[config.mk]
export PLATFORM = asap7
export DESIGN_NAME = hamming_secded_pipe_flat
export DESIGN_NICKNAME = d
export VERILOG_FILES = /design/src/rtl/hamming_secded_pipe_if.sv /design/src/rtl/hamming_secded_pipe.sv /design/src/flat_wrapper.sv
export SDC_FILE = /design/constraint.sdc
export NUM_CORES = 1
export LEC_CHECK = 0
export ABC_CLOCK_PERIOD_IN_PS = 920
export BUFFER_PORTS_ARGS = -buffer_cell BUFx2_ASAP7_75t_R
export CAP_MARGIN = 20
export CORE_ASPECT_RATIO = 1.4
export CORE_MARGIN = 2
export CORE_UTILIZATION = 35
export CORNER = WC
export CTS_CLUSTER_SIZE = 28
export DETAILED_ROUTE_END_ITERATION = 7
export MAX_ROUTING_LAYER = M5
export PLACE_DENSITY_LB_ADDON = 0.05
export SLEW_MARGIN = 10
export SYNTH_ARGS = -nofsm -noshare
export SYNTH_HDL_FRONTEND = slang
export SYNTH_SLANG_ARGS = --single-unit
[constraint.sdc]
# times in ps, capacitances in fF
create_clock -name clk -period 920 [get_ports clk]
set_input_delay 46 -clock clk [delete_from_list [all_inputs] [get_ports clk]]
set_output_delay 46 -clock clk [all_outputs]
set_load 0.5 [all_outputs]
[src/rtl/hamming_secded_pipe_if.sv]
// Handshake and data bundle for the pipelined SECDED codec.
// master drives words in and takes results out; slave is the codec.
interface hamming_secded_pipe_if #(
    parameter int DATA_W = 4,
    parameter int CNT_W  = 16
);
    function automatic int calcP(input int dw);
        int p;
        p = 0;
        for (int i = 7; i >= 1; i--) begin
            if ((1 << i) >= dw + i + 1) begin
                p = i;
            end else begin
                p = p;
            end
        end
        return p;
    endfunction

    localparam int P  = calcP(DATA_W);
    localparam int CW = DATA_W + P + 1;

    logic              in_valid;
    logic              in_ready;
    logic [DATA_W-1:0] in_data;
    logic [CW-1:0]     in_code;
    logic              src_sel;
    logic [CW-1:0]     err_mask;
    logic              out_valid;
    logic              out_ready;
    logic [DATA_W-1:0] out_data;
    logic [CW-1:0]     out_code;
    logic [P-1:0]      out_syndrome;
    logic              out_single;
    logic              out_double;
    logic              cnt_clr;
    logic [CNT_W-1:0]  cnt_single;
    logic [CNT_W-1:0]  cnt_double;

    modport master (
        output in_valid, in_data, in_code, src_sel, err_mask, out_ready, cnt_clr,
        input  in_ready, out_valid, out_data, out_code, out_syndrome,
               out_single, out_double, cnt_single, cnt_double
    );

    modport slave (
        input  in_valid, in_data, in_code, src_sel, err_mask, out_ready, cnt_clr,
        output in_ready, out_valid, out_data, out_code, out_syndrome,
               out_single, out_double, cnt_single, cnt_double
    );
endinterface

[src/rtl/hamming_secded_pipe.sv]
// Two-stage Hamming SECDED codec: stage 1 encodes or takes an external codeword and
// injects errors, stage 2 decodes, corrects single errors and flags uncorrectable words.
module hamming_secded_pipe #(
    parameter int DATA_W = 4,
    parameter int CNT_W  = 16
) (
    input logic                  clk,
    input logic                  rst,
    hamming_secded_pipe_if.slave bus
);
    function automatic int calcP(input int dw);
        int p;
        p = 0;
        for (int i = 7; i >= 1; i--) begin
            if ((1 << i) >= dw + i + 1) begin
                p = i;
            end else begin
                p = p;
            end
        end
        return p;
    endfunction

    localparam int P  = calcP(DATA_W);
    localparam int CW = DATA_W + P + 1;
    localparam logic [CW-1:0] oneCw = {{(CW-1){1'b0}}, 1'b1};

    function automatic logic isPow2(input int pos);
        return (pos & (pos - 1)) == 0;
    endfunction

    // Data fills non-power-of-two positions; parity bits cover positions sharing their index bit.
    function automatic logic [CW-1:0] encode(input logic [DATA_W-1:0] d);
        logic [CW-1:0] c;
        logic          par;
        int            k;
        c = '0;
        k = 0;
        for (int pos = 1; pos < CW; pos++) begin
            if (!isPow2(pos)) begin
                c[pos] = d[k];
                k++;
            end
        end
        for (int b = 0; b < P; b++) begin
            par = 1'b0;
            for (int pos = 1; pos < CW; pos++) begin
                par = par ^ (c[pos] & pos[b]);
            end
            c[1 << b] = par;
        end
        c[0] = ^c[CW-1:1];
        return c;
    endfunction

    function automatic logic [P-1:0] syndrome(input logic [CW-1:0] c);
        logic [P-1:0] s;
        s = '0;
        for (int pos = 1; pos < CW; pos++) begin
            s = s ^ (P'(pos) & {P{c[pos]}});
        end
        return s;
    endfunction

    function automatic logic [DATA_W-1:0] extract(input logic [CW-1:0] c);
        logic [DATA_W-1:0] d;
        int                k;
        d = '0;
        k = 0;
        for (int pos = 1; pos < CW; pos++) begin
            if (!isPow2(pos)) begin
                d[k] = c[pos];
                k++;
            end
        end
        return d;
    endfunction

    logic              s1Valid_r;
    logic [CW-1:0]     s1Code_r;
    logic [CW-1:0]     stage1Word_s;
    logic              inFire_s;
    logic              s2Load_s;
    logic              outFire_s;
    logic [P-1:0]      synd_s;
    logic              overall_s;
    logic [CW-1:0]     fixCode_s;
    logic              single_s;
    logic              double_s;
    logic              outValid_r;
    logic [DATA_W-1:0] outData_r;
    logic [CW-1:0]     outCode_r;
    logic [P-1:0]      outSyndrome_r;
    logic              outSingle_r;
    logic              outDouble_r;
    logic [CNT_W-1:0]  cntSingle_r;
    logic [CNT_W-1:0]  cntDouble_r;

    assign s2Load_s  = s1Valid_r & (~outValid_r | bus.out_ready);
    assign inFire_s  = bus.in_valid & bus.in_ready;
    assign outFire_s = outValid_r & bus.out_ready;

    assign bus.in_ready     = ~s1Valid_r | ~outValid_r | bus.out_ready;
    assign bus.out_valid    = outValid_r;
    assign bus.out_data     = outData_r;
    assign bus.out_code     = outCode_r;
    assign bus.out_syndrome = outSyndrome_r;
    assign bus.out_single   = outSingle_r;
    assign bus.out_double   = outDouble_r;
    assign bus.cnt_single   = cntSingle_r;
    assign bus.cnt_double   = cntDouble_r;

    // Select the source codeword and apply the injected error pattern.
    always_comb begin
        if (bus.src_sel) begin
            stage1Word_s = bus.in_code ^ bus.err_mask;
        end else begin
            stage1Word_s = encode(bus.in_data) ^ bus.err_mask;
        end
    end

    // Stage 1 holds its word until stage 2 can take it.
    always_ff @(posedge clk) begin
        if (rst) begin
            s1Valid_r <= 1'b0;
            s1Code_r  <= '0;
        end else if (inFire_s) begin
            s1Valid_r <= 1'b1;
            s1Code_r  <= stage1Word_s;
        end else if (s2Load_s) begin
            s1Valid_r <= 1'b0;
        end
    end

    // Classify the stage-1 word; a syndrome beyond the codeword means more than one error.
    always_comb begin
        synd_s    = syndrome(s1Code_r);
        overall_s = ^s1Code_r;
        fixCode_s = s1Code_r;
        single_s  = 1'b0;
        double_s  = 1'b0;
        if (!overall_s) begin
            double_s = (synd_s != '0);
        end else if (int'(synd_s) < CW) begin
            single_s  = 1'b1;
            fixCode_s = s1Code_r ^ (oneCw << synd_s);
        end else begin
            double_s = 1'b1;
        end
    end

    // Output stage; fields only change when a new word is loaded.
    always_ff @(posedge clk) begin
        if (rst) begin
            outValid_r    <= 1'b0;
            outData_r     <= '0;
            outCode_r     <= '0;
            outSyndrome_r <= '0;
            outSingle_r   <= 1'b0;
            outDouble_r   <= 1'b0;
        end else if (s2Load_s) begin
            outValid_r    <= 1'b1;
            outData_r     <= extract(fixCode_s);
            outCode_r     <= fixCode_s;
            outSyndrome_r <= synd_s;
            outSingle_r   <= single_s;
            outDouble_r   <= double_s;
        end else if (bus.out_ready) begin
            outValid_r <= 1'b0;
        end
    end

    // Saturating error counters; clear has priority over a same-cycle increment.
    always_ff @(posedge clk) begin
        if (rst || bus.cnt_clr) begin
            cntSingle_r <= '0;
            cntDouble_r <= '0;
        end else begin
            if (outFire_s && outSingle_r && (cntSingle_r != '1)) begin
                cntSingle_r <= cntSingle_r + CNT_W'(1);
            end
            if (outFire_s && outDouble_r && (cntDouble_r != '1)) begin
                cntDouble_r <= cntDouble_r + CNT_W'(1);
            end
        end
    end
endmodule

[src/flat_wrapper.sv]
// flat-port wrapper written by rule: the top's interface ports become plain ports
module hamming_secded_pipe_flat 
#(
    parameter int DATA_W = 4,
    parameter int CNT_W  = 16
)
  (clk, rst, bus_in_valid, bus_in_data, bus_in_code, bus_src_sel, bus_err_mask, bus_out_ready, bus_cnt_clr, bus_in_ready, bus_out_valid, bus_out_data, bus_out_code, bus_out_syndrome, bus_out_single, bus_out_double, bus_cnt_single, bus_cnt_double);
  hamming_secded_pipe_if #(.DATA_W(DATA_W), .CNT_W(CNT_W)) bus_i ();
  input logic clk;
  input logic rst;
  input wire logic [$bits(bus_i.in_valid)-1:0] bus_in_valid;
  input wire logic [$bits(bus_i.in_data)-1:0] bus_in_data;
  input wire logic [$bits(bus_i.in_code)-1:0] bus_in_code;
  input wire logic [$bits(bus_i.src_sel)-1:0] bus_src_sel;
  input wire logic [$bits(bus_i.err_mask)-1:0] bus_err_mask;
  input wire logic [$bits(bus_i.out_ready)-1:0] bus_out_ready;
  input wire logic [$bits(bus_i.cnt_clr)-1:0] bus_cnt_clr;
  output wire logic [$bits(bus_i.in_ready)-1:0] bus_in_ready;
  output wire logic [$bits(bus_i.out_valid)-1:0] bus_out_valid;
  output wire logic [$bits(bus_i.out_data)-1:0] bus_out_data;
  output wire logic [$bits(bus_i.out_code)-1:0] bus_out_code;
  output wire logic [$bits(bus_i.out_syndrome)-1:0] bus_out_syndrome;
  output wire logic [$bits(bus_i.out_single)-1:0] bus_out_single;
  output wire logic [$bits(bus_i.out_double)-1:0] bus_out_double;
  output wire logic [$bits(bus_i.cnt_single)-1:0] bus_cnt_single;
  output wire logic [$bits(bus_i.cnt_double)-1:0] bus_cnt_double;
  assign bus_i.in_valid = bus_in_valid;
  assign bus_i.in_data = bus_in_data;
  assign bus_i.in_code = bus_in_code;
  assign bus_i.src_sel = bus_src_sel;
  assign bus_i.err_mask = bus_err_mask;
  assign bus_i.out_ready = bus_out_ready;
  assign bus_i.cnt_clr = bus_cnt_clr;
  assign bus_in_ready = bus_i.in_ready;
  assign bus_out_valid = bus_i.out_valid;
  assign bus_out_data = bus_i.out_data;
  assign bus_out_code = bus_i.out_code;
  assign bus_out_syndrome = bus_i.out_syndrome;
  assign bus_out_single = bus_i.out_single;
  assign bus_out_double = bus_i.out_double;
  assign bus_cnt_single = bus_i.cnt_single;
  assign bus_cnt_double = bus_i.cnt_double;
  hamming_secded_pipe #(.DATA_W(DATA_W), .CNT_W(CNT_W)) u_core (.clk(clk), .rst(rst), .bus(bus_i));
endmodule
==> reports/qor_table.md, run 1 <==
| Quantity | This run |
|:---|:---|
| Result of the run | complete, no violations |
| Detailed-route wire length per cell | 1.90 µm |
| Total iterations of the first detailed-routing run | 3 |
| Clock-pin slew reported for the worst setup and hold paths after clock tree synthesis | 48 ps |
| Critical-path maximum fanout | 9 |
| Worst R2R Start | u_core.bus.cnt_double[0] |
| Number of global-route vias before repair | 3495 |
| Peak supply drop | 0.668 mV |
| Die ar. | 260 µm² |
| Syn Std Cell Area | 51.1 µm² |
| Nets | 503 |
| End of the worst register-to-register path | u_core.bus.cnt_double[15] |
| Setup TNS | 0 ps |
| Unique cell type count in the Yosys netlist | 30 |
| Share of cells above drive strength 1 | 0.324 |
| Top cells by area, synth | DFFHQNx1_ASAP7_75t_R 31%, OR3x1_ASAP7_75t_R 7.7%, XNOR2x2_ASAP7_75t_R 5.6% |
| Measured slew at the worst slew-check pin | 230 ps |
| Max Clock Freq | 2040 MHz |
| Max cap viols | 0 |
| Worst reg-to-reg path cell count | 5 |
| Worst setup path endpoint | u_core.bus.cnt_double[15] |
| Number of standard cells after synthesis | 434 |
| CP max-delay cell | OR5x1_ASAP7_75t_R |
| Die height | 18.3 µm |
| Overall routing resource usage | 0.0652 |
| Number of buffers added by the clock tree synthesis step | 5 |
| Standard-cell row count | 52 |
| Resize count post-CTS | 0 |
| CP Capture Type | flop |
| Iteration-0 DRC count of the detailed router | 52 |
| Number of pins exceeding their max-slew limit in the final report | 0 |
| Final wirelength | 1110 µm |
| Post-synth top area share | 0.314 |
| Cell-by-cell listing of the critical path | OR5x1 > OR5x1 > OR4x1 > OR3x1 > AOI21x1 |
| Max stage delay on crit path | 118 ps |
| DRC violation count after routing | 0 |
| Later-pin clock latency in the skew report | 87 ps |
| Clock root buffer master | BUFx4_ASAP7_75t_R |
| Leakage power | 723 nW |
| Hold path start | bus_cnt_clr |
| Period Utilization, post-route | 0.533 |
| Yosys warning count | 1 |
| Total buffers and inverters traversed by the critical path | 0 |
| Relative slew slack | 0.282 |
| Post-synthesis net count | 460 |
| Internal reg-to-reg setup slack | 429 ps |
| First-pass GRT wire length | 1700 µm |
| Worst min-delay path class | in2reg |
| Register bit total from synthesis | 55 |
| Data required time at the worst endpoint | 991 ps |
| Placeable Area | 143 µm² |
| Total of hold buffers inserted after clock tree synthesis | 1 |
| Post-CTS setup-driven buffer insertion count | 0 |
| Mean number of vias per cell | 6.27 |
| Boundary Pins | 77 |
| Die outline width | 14.2 µm |
| Routability Congestion | 0.555 |
| Critical Path AT | 562 ps |
| HPWL after detailed placement | 883 µm |
| Residual overflow from global routing | 0 |
| Hold Path Stages | 3 |
| TritonCTS clock tree | built |
| Most numerous cell on the critical path | OR5x1_ASAP7_75t_R |
| Initial standard-cell utilization of the core | 0.359 |
| Origin of the worst setup path | u_core.bus.cnt_double[0] |
| Worst Path Class, Setup | reg2reg |
| Final setup violation count | 0 |
| Crit path depth | 5 |
| Post-synthesis average cell area | 0.118 µm² |
| Number of routed nets with antenna violations | 0 |
| Number of antenna diodes | 0 |
| # H-tree levels | 2 |
| Shortest clock period the worst path allows after layout | 491 ps |
| Power density of the placed cells | 2070 nW/µm² |
| Crit-path leading delay family | simple AND/OR/NAND/NOR gates |
| Fraction of registers with async set or reset after synthesis | 0 |
| Area Growth Syn to Fin | 12.1% |
| Startpoint Class | flop |
| Clock Skew | 7.50 ps |
| Final number of hold-violating endpoints | 0 |
| Post-synth top area cell | DFFHQNx1_ASAP7_75t_R |
| Overall power | 119 µW |
| Unrepaired setup endpoints after global routing | no |
| Maximum count of clock buffers along a single path | 2 |
| Via Count | 3648 |
| Filler cells | 778 |
| Proportion of synthesized chip area in sequential cells | 0.314 |
| TritonCTS Sinks | 55 |
| Largest net degree at the start of global routing | 26 |
| Top_reg_cell synth | DFFHQNx1_ASAP7_75t_R |
| Count of input and output buffers | 76 |
==> where the power goes <==
group,switching [mW],internal [mW],total (mW)
clock network,0.0182,0.00934,0.0276
registers,0.00261,0.0583,0.0610
logic,0.0146,0.0150,0.0302
total,0.0355,0.0826,0.119
==> sequential cells by signal, summed over array words and instances (netlist names) <==
signal / count
u_core.bus.cnt_single: 16
u_core.s1Code_r: 8
u_core.bus.out_data: 1
u_core.bus.out_double: 1
u_core.s1Valid_r: 1
u_core.bus.out_code: 7
u_core.bus.out_single: 1
u_core.bus.out_valid: 1
u_core.bus.out_syndrome: 3
u_core.bus.cnt_double: 16
==> cells in the mapped netlist, drive strengths merged (8+ instances only) <==
cell	number
INV	59
DFFHQN	55
OR3	46
BUF	43
NOR2	32
NAND2	26
AND3	23
XNOR2	20
AO21	19
OA211	19
OAI21	18
OR4	11
AND2	8
AND5	8
OR5	8
==> final cells by class <==
cell class	instances	area [µm²]	share of cell area
clock inverters	2	0.146	0.00254
multi-input cells	277	29.2	0.509
flip-flops and latches	55	16.0	0.280
repair buffers	79	5.76	0.100
well taps	104	3.03	0.0529
inverters	59	2.58	0.0450
clock buffers	6	0.583	0.0102
==> worst register-to-register path, stage by stage (launching register included) <==
cell and delay (ps):
DFFHQNx1_ASAP7_75t_R 113, OR5x1_ASAP7_75t_R 92, OR5x1_ASAP7_75t_R 119, OR4x1_ASAP7_75t_R 81, OR3x1_ASAP7_75t_R 52, AOI21x1_ASAP7_75t_R 18
==> cell families (layout without fill, tap and decap cells) <==
kind of cell,Yosys count,count (layout),synth area share
buffers and inverters,102,146,0.115
DFF,55,55,0.314
AOI/OAI and AO/OA,76,76,0.168
xor gates and xnor gates,27,27,0.0852
and+or+nand+nor,174,174,0.318
==> metrics by stage <==
stage | hold WS (ps) | cell area, µm² | setup WS, ps | utilization | cells
6_report | 10.1 | 57.4 | 429 | 0.402 | 582
3_3_place_gp | 83.7 | 56.6 | 437 | 0.397 | 573
2_1_floorplan | 53.5 | 51.1 | 457 | - | 434
4_1_cts | 8.71 | 57.4 | 427 | 0.402 | 582
5_1_grt | 7.83 | 57.4 | 417 | 0.402 | 582
3_5_place_dp | 84.4 | 56.6 | 432 | 0.397 | 573
==> cells in the final DEF, fill, tap and decap left out, drive strengths merged <==
master / instances
AOI221: 2
OR2: 6
AND5: 8
AND3: 23
AO221: 4
AND4: 2
OR4: 11
BUF: 85
OAI21: 18
INV: 61
OR5: 8
DFFHQN: 55
NOR3: 4
AND2: 8
XNOR2: 20
OA31: 1
OA211: 19
AOI21: 6
OA21: 7
OR3: 46
XOR2: 7
NOR2: 32
NAND2: 26
AO21: 19
==> layer usage <==
metal,wire length [µm],GRT usage
M2,401,0.0929
M3,585,0.112
M4,74,0.0198
M5,45,0.0162
M6,0,-
M7,0,-
==> worst min-delay path by stage <==
| stage | to | slack (ps) |
|---|---|---|
| detailed placement | u_core.bus.cnt_double[15] | 84 |
| global placement | u_core.bus.cnt_double[15] | 84 |
| floorplan | u_core.s1Valid_r | 54 |
| CTS | u_core.s1Code_r[1] | 9 |
| global route | u_core.s1Code_r[1] | 8 |
| finish | u_core.bus.cnt_double[15] | 10 |
Power figures use the tool's default switching activity.
==> inputs of run 2 (changes only) <==
--- a/config.mk
+++ b/config.mk
@@ -5,7 +5,7 @@
 export SDC_FILE = /design/constraint.sdc
 export NUM_CORES = 1
 export LEC_CHECK = 0
-export ABC_CLOCK_PERIOD_IN_PS = 920
+export ABC_CLOCK_PERIOD_IN_PS = 500
 export BUFFER_PORTS_ARGS = -buffer_cell BUFx2_ASAP7_75t_R
 export CAP_MARGIN = 20
 export CORE_ASPECT_RATIO = 1.4
==> constraint.sdc (replaced) <==
# times in ps, capacitances in fF
create_clock -name clk -period 500 [get_ports clk]
set_input_delay 25 -clock clk [delete_from_list [all_inputs] [get_ports clk]]
set_output_delay 25 -clock clk [all_outputs]
set_load 0.5 [all_outputs]
==> reports/qor_table.md, run 2 (same netlist as run 1, synthesis figures left out) <==
| Quantity | This run |
|:---|:---|
| Leakage power | 758 nW |
| Residual overflow from global routing | 0 |
| Hold path start | bus_in_valid |
| Startpoint Class | flop |
| Max cap viols | 0 |
| Data required time at the worst endpoint | 569 ps |
| Maximum count of clock buffers along a single path | 2 |
| Count of input and output buffers | 76 |
| CP Capture Type | flop |
| Standard-cell row count | 52 |
| Endpoint with the worst hold slack | u_core.s1Valid_r |
| Number of pins exceeding their max-slew limit in the final report | 0 |
| Measured slew at the worst slew-check pin | 155 ps |
| Worst reg-to-reg path cell count | 5 |
| # H-tree levels | 2 |
| Dpl ws | 35.8 ps |
| Commonest cells after routing, fill and taps aside | 106 x BUFx2_ASAP7_75t_R, 59 x INVx1_ASAP7_75t_R, 55 x DFFHQNx1_ASAP7_75t_R |
| Share of the core filled with cells in the final layout | 0.416 |
| Initial standard-cell utilization of the core | 0.359 |
| Detailed-route wire length per cell | 1.83 µm |
| Cell area reported after detailed placement | 57.9 µm² |
| TritonCTS clock tree | built |
| Peak supply drop | 1.51 mV |
| Power density of the placed cells | 3750 nW/µm² |
| Number of buffers added by the clock tree synthesis step | 5 |
| Routability Congestion | 0.572 |
| Finished Cell Area | 59.3 µm² |
| Largest net degree at the start of global routing | 29 |
| Critical-path maximum fanout | 9 |
| Mean number of vias per cell | 6.14 |
| Die outline width | 14.2 µm |
| Relative slew slack | 0.516 |
| Worst min-delay path class | in2reg |
| Overall routing resource usage | 0.0670 |
| Number of global-route vias before repair | 3747 |
| Unrepaired setup endpoints after global routing | no |
| HPWL after detailed placement | 908 µm |
| Die ar. | 260 µm² |
| Internal reg-to-reg setup slack | 35 ps |
| Iteration-0 DRC count of the detailed router | 52 |
| Most common cell after layout, fill and taps aside | BUFx2_ASAP7_75t_R |
| Final wirelength | 1110 µm |
| Later-pin clock latency in the skew report | 86 ps |
| End of the worst register-to-register path | u_core.bus.cnt_double[15] |
| DRC violation count after routing | 0 |
| Clock-pin slew reported for the worst setup and hold paths after clock tree synthesis | 45 ps |
| Result of the run | complete, no violations |
| Period Utilization, post-route | 0.930 |
| Clock root buffer master | BUFx4_ASAP7_75t_R |
| Hold Path Stages | 4 |
| Via Count | 3733 |
| Total iterations of the first detailed-routing run | 4 |
| Final setup violation count | 0 |
| Shortest clock period the worst path allows after layout | 465 ps |
| Filler cells | 791 |
| Placeable Area | 143 µm² |
| Minimum setup slack in the final design | 35.2 ps |
| Setup TNS | 0 ps |
| Worst Path Class, Setup | reg2reg |
| Clock Skew | 6.51 ps |
| First-pass GRT wire length | 1760 µm |
| Number of antenna diodes | 0 |
| Die height | 18.3 µm |
| Final number of hold-violating endpoints | 0 |
| TritonCTS Sinks | 55 |
| Area Growth Syn to Fin | 16.0% |
| Worst R2R Start | u_core.bus.cnt_double[4] |
| Number of routed nets with antenna violations | 0 |
| Boundary Pins | 77 |
| Nets | 529 |
| Share of cells above drive strength 1 | 0.359 |
| Critical Path AT | 534 ps |
| Max Clock Freq | 2150 MHz |
==> run 2: report_power, final <==
part	internal [mW]	switching [mW]	leakage, nW	total, mW
sequential	0.107	0.00379	143	0.111
clock	0.0214	0.0322	13.0	0.0536
combinational	0.0288	0.0284	602	0.0578
==> run 2: cell type report <==
cell class                 count  area (µm²)  share of cell area
multi-input combinational    277        29.2               0.492
timing repair buffer         105        7.65               0.129
sequential                    55        16.0               0.270
inverter                      59        2.58              0.0435
clock buffer                   8       0.816              0.0138
tap                          104        3.03              0.0511
==> run 2: worst max path at each step <==
stage,from,end,slack [ps]
after detailed placement,u_core.bus.cnt_double[4],u_core.bus.cnt_double[15],36
after global routing,u_core.bus.cnt_double[4],u_core.bus.cnt_double[15],21
after global placement,u_core.bus.cnt_double[4],u_core.bus.cnt_double[15],40
final,u_core.bus.cnt_double[4],u_core.bus.cnt_double[15],35
after CTS,u_core.bus.cnt_double[4],u_core.bus.cnt_double[15],33
after floorplan,u_core.bus.cnt_single[0],u_core.bus.cnt_single[12],37
==> run 2: per-layer routing <==
metal | share of wire | vias up | GRT usage | wire length, µm
M1 | - | 1588 | - | -
M6 | 0 | 0 | - | 0
M4 | 0.059 | 42 | 0.0161 | 66
M5 | 0.040 | 0 | 0.0158 | 45
M7 | 0 | - | - | 0
M2 | 0.36 | 1961 | 0.0966 | 402
M3 | 0.54 | 142 | 0.118 | 598
==> run 2: critical path, stage by stage, from the launching register on <==
cell	delay, ps
DFFHQNx1_ASAP7_75t_R	99
OR5x1_ASAP7_75t_R	83
OR5x1_ASAP7_75t_R	116
OR4x1_ASAP7_75t_R	80
OR3x1_ASAP7_75t_R	51
AOI21x1_ASAP7_75t_R	18
==> run 2: timing repair <==
action / CTS / global route
setup buffers: 0 / 0
hold endpoints to repair: 10 / 0
gates resized for setup: 0 / 0
hold buffers: 8 / 0
==> run 2: through the flow <==
| stage | power (mW) | instances | hold WS [ps] |
|---|---|---|---|
| CTS | 0.225 | 608 | 0.0688 |
| global placement | 0.173 | 592 | 72.5 |
| finish | 0.223 | 608 | 1.90 |
| detailed placement | 0.174 | 592 | 73.0 |
| global route | 0.230 | 608 | 0.862 |
| floorplan | 0.163 | 434 | 32.5 |
==> inputs of run 3 (changes only) <==
--- a/config.mk
+++ b/config.mk
@@ -10,7 +10,7 @@
 export CAP_MARGIN = 20
 export CORE_ASPECT_RATIO = 1.4
 export CORE_MARGIN = 2
-export CORE_UTILIZATION = 35
+export CORE_UTILIZATION = 50
 export CORNER = WC
 export CTS_CLUSTER_SIZE = 28
 export DETAILED_ROUTE_END_ITERATION = 7
==> reports/qor_table.md, run 3 (same netlist as run 1, synthesis figures left out) <==
| Quantity | This run |
|:---|:---|
| DRC violation count after routing | 0 |
| Minimum setup slack in the final design | 33.3 ps |
| Count of input and output buffers | 76 |
| Final setup violation count | 0 |
| Max cap viols | 0 |
| Crit-path leading delay family | simple AND/OR/NAND/NOR gates |
| Unrepaired setup endpoints after global routing | no |
| Max Clock Freq | 2140 MHz |
| Iteration-0 DRC count of the detailed router | 100 |
| Final number of hold-violating endpoints | 0 |
| Boundary Pins | 77 |
| Nets | 527 |
| Number of buffers added by the clock tree synthesis step | 5 |
| # H-tree levels | 2 |
| Leakage power | 758 nW |
| Total iterations of the first detailed-routing run | 4 |
| Area Growth Syn to Fin | 14.7% |
| Worst Path Class, Setup | reg2reg |
| Critical-path maximum fanout | 9 |
| Startpoint Class | flop |
| Number of antenna diodes | 0 |
| Most numerous cell on the critical path | OR5x1_ASAP7_75t_R |
| Residual overflow from global routing | 0 |
| Reported net switching power | 62.5 µW |
| Part of the total power dissipated in the clock network | 0.244 |
| TritonCTS clock tree | built |
| Sequential share of power | 0.499 |
| Most common cell after layout, fill and taps aside | BUFx2_ASAP7_75t_R |
| Placeable Area | 98.4 µm² |
| Clock-pin slew reported for the worst setup and hold paths after clock tree synthesis | 42 ps |
| Overall power | 223 µW |
| Max stage delay on crit path | 117 ps |
| Internal Pwr Total | 160 µW |
| Worst min-delay path class | in2reg |
| Critical Path AT | 535 ps |
| Via Count | 3766 |
| Peak supply drop | 1.58 mV |
| HPWL after detailed placement | 839 µm |
| Final wirelength | 1040 µm |
| Routability Congestion | 0.604 |
| Commonest cells after routing, fill and taps aside | 103 x BUFx2_ASAP7_75t_R, 59 x INVx1_ASAP7_75t_R, 55 x DFFHQNx1_ASAP7_75t_R |
| CP Capture Type | flop |
| Number of pins exceeding their max-slew limit in the final report | 0 |
| Combinational fraction of design power | 0.258 |
| First-pass GRT wire length | 1700 µm |
| Mean number of vias per cell | 6.42 |
| Resize count post-CTS | 0 |
| Share of cells above drive strength 1 | 0.355 |
| Power density of the placed cells | 3800 nW/µm² |
| Post-CTS setup-driven buffer insertion count | 0 |
| CP max-delay cell | OR5x1_ASAP7_75t_R |
| Overall routing resource usage | 0.0808 |
| Measured slew at the worst slew-check pin | 193 ps |
| Die height | 16.0 µm |
| Cell-by-cell listing of the critical path | OR5x1 > OR5x1 > OR4x1 > OR3x1 > AOI21x1 |
| Later-pin clock latency in the skew report | 87 ps |
| Die ar. | 200 µm² |
| Number of routed nets with antenna violations | 0 |
| Dpl ws | 38.3 ps |
| Initial standard-cell utilization of the core | 0.520 |
| Standard-cell row count | 43 |
| Detailed-route wire length per cell | 1.77 µm |
| TritonCTS Sinks | 55 |
| Clock Skew | 7.37 ps |
| Relative slew slack | 0.398 |
| Die outline width | 12.5 µm |
| Period Utilization, post-route | 0.933 |
| Total buffers and inverters traversed by the critical path | 0 |
| Data required time at the worst endpoint | 568 ps |
| Clock root buffer master | BUFx4_ASAP7_75t_R |
| Shortest clock period the worst path allows after layout | 467 ps |
| Largest net degree at the start of global routing | 29 |
| Setup TNS | 0 ps |
| Result of the run | complete, no violations |
| Switch share | 0.280 |
| Maximum count of clock buffers along a single path | 2 |
| Number of global-route vias before repair | 3682 |
==> run 3: worst min-delay path: cells and delay by family <==
family / cells / cell delay (ps)
AND/OR/NAND/NOR: 2 / 63
buffers and inverters: 1 / 24
==> run 3: cell type report <==
cell class / instances / area (µm²)
flip-flops and latches: 55 / 16.0
inverters: 59 / 2.58
repair buffers: 103 / 7.51
well taps: 86 / 2.51
fillers: 598 / 39.7
clock buffers: 7 / 0.831
multi-input cells: 277 / 29.2
==> run 3: per-layer routing <==
| metal | global-route usage | vias to the layer above | wire length (µm) |
|---|---|---|---|
| M1 | - | 1583 | - |
| M2 | 0.113 | 1966 | 359 |
| M3 | 0.139 | 162 | 548 |
| M4 | 0.0205 | 55 | 67 |
| M5 | 0.0276 | 0 | 64 |
| M6 | - | 0 | 0 |
| M7 | - | - | 0 |
==> run 3: what timing repair did <==
item,in CTS,in global routing
hold buffers,8,0
endpoints found under the setup margin,0,0
hold endpoints to repair,9,0
==> run 3: stage by stage <==
stage | hold WS, ps | utilization | std cells | instance area (µm²)
2_1_floorplan | 32.5 | - | 434 | 51.1
3_3_place_gp | 72.1 | 0.582 | 572 | 57.3
3_5_place_dp | 73.2 | 0.582 | 572 | 57.3
4_1_cts | 1.38 | 0.596 | 587 | 58.7
5_1_grt | 0.202 | 0.596 | 587 | 58.7
6_report | 2.52 | 0.596 | 587 | 58.7
==> run 3: power by group through the flow <==
stage / registers, mW / clock network, mW / logic, mW
after global placement: 0.116 / 0 / 0.0566
final: 0.111 / 0.0543 / 0.0574
after CTS: 0.111 / 0.0553 / 0.0578
after floorplan: 0.115 / 0 / 0.0481
after global routing: 0.111 / 0.0582 / 0.0606
after detailed placement: 0.116 / 0 / 0.0569
==> run 3: worst paths after layout <==
| kind | startpoint | endpoint | slack [ps] | cells past startpoint |
|---|---|---|---|---|
| worst max register to register | u_core.bus.cnt_double[4] | u_core.bus.cnt_double[15] | 33 | 5 |
| worst min register to register | u_core.bus.cnt_double[15] | u_core.bus.cnt_double[15] | 84 | 1 |
| worst min-delay path | bus_err_mask[4] | u_core.s1Code_r[4] | 3 | 3 |
| worst max-delay path | u_core.bus.cnt_double[4] | u_core.bus.cnt_double[15] | 33 | 5 |
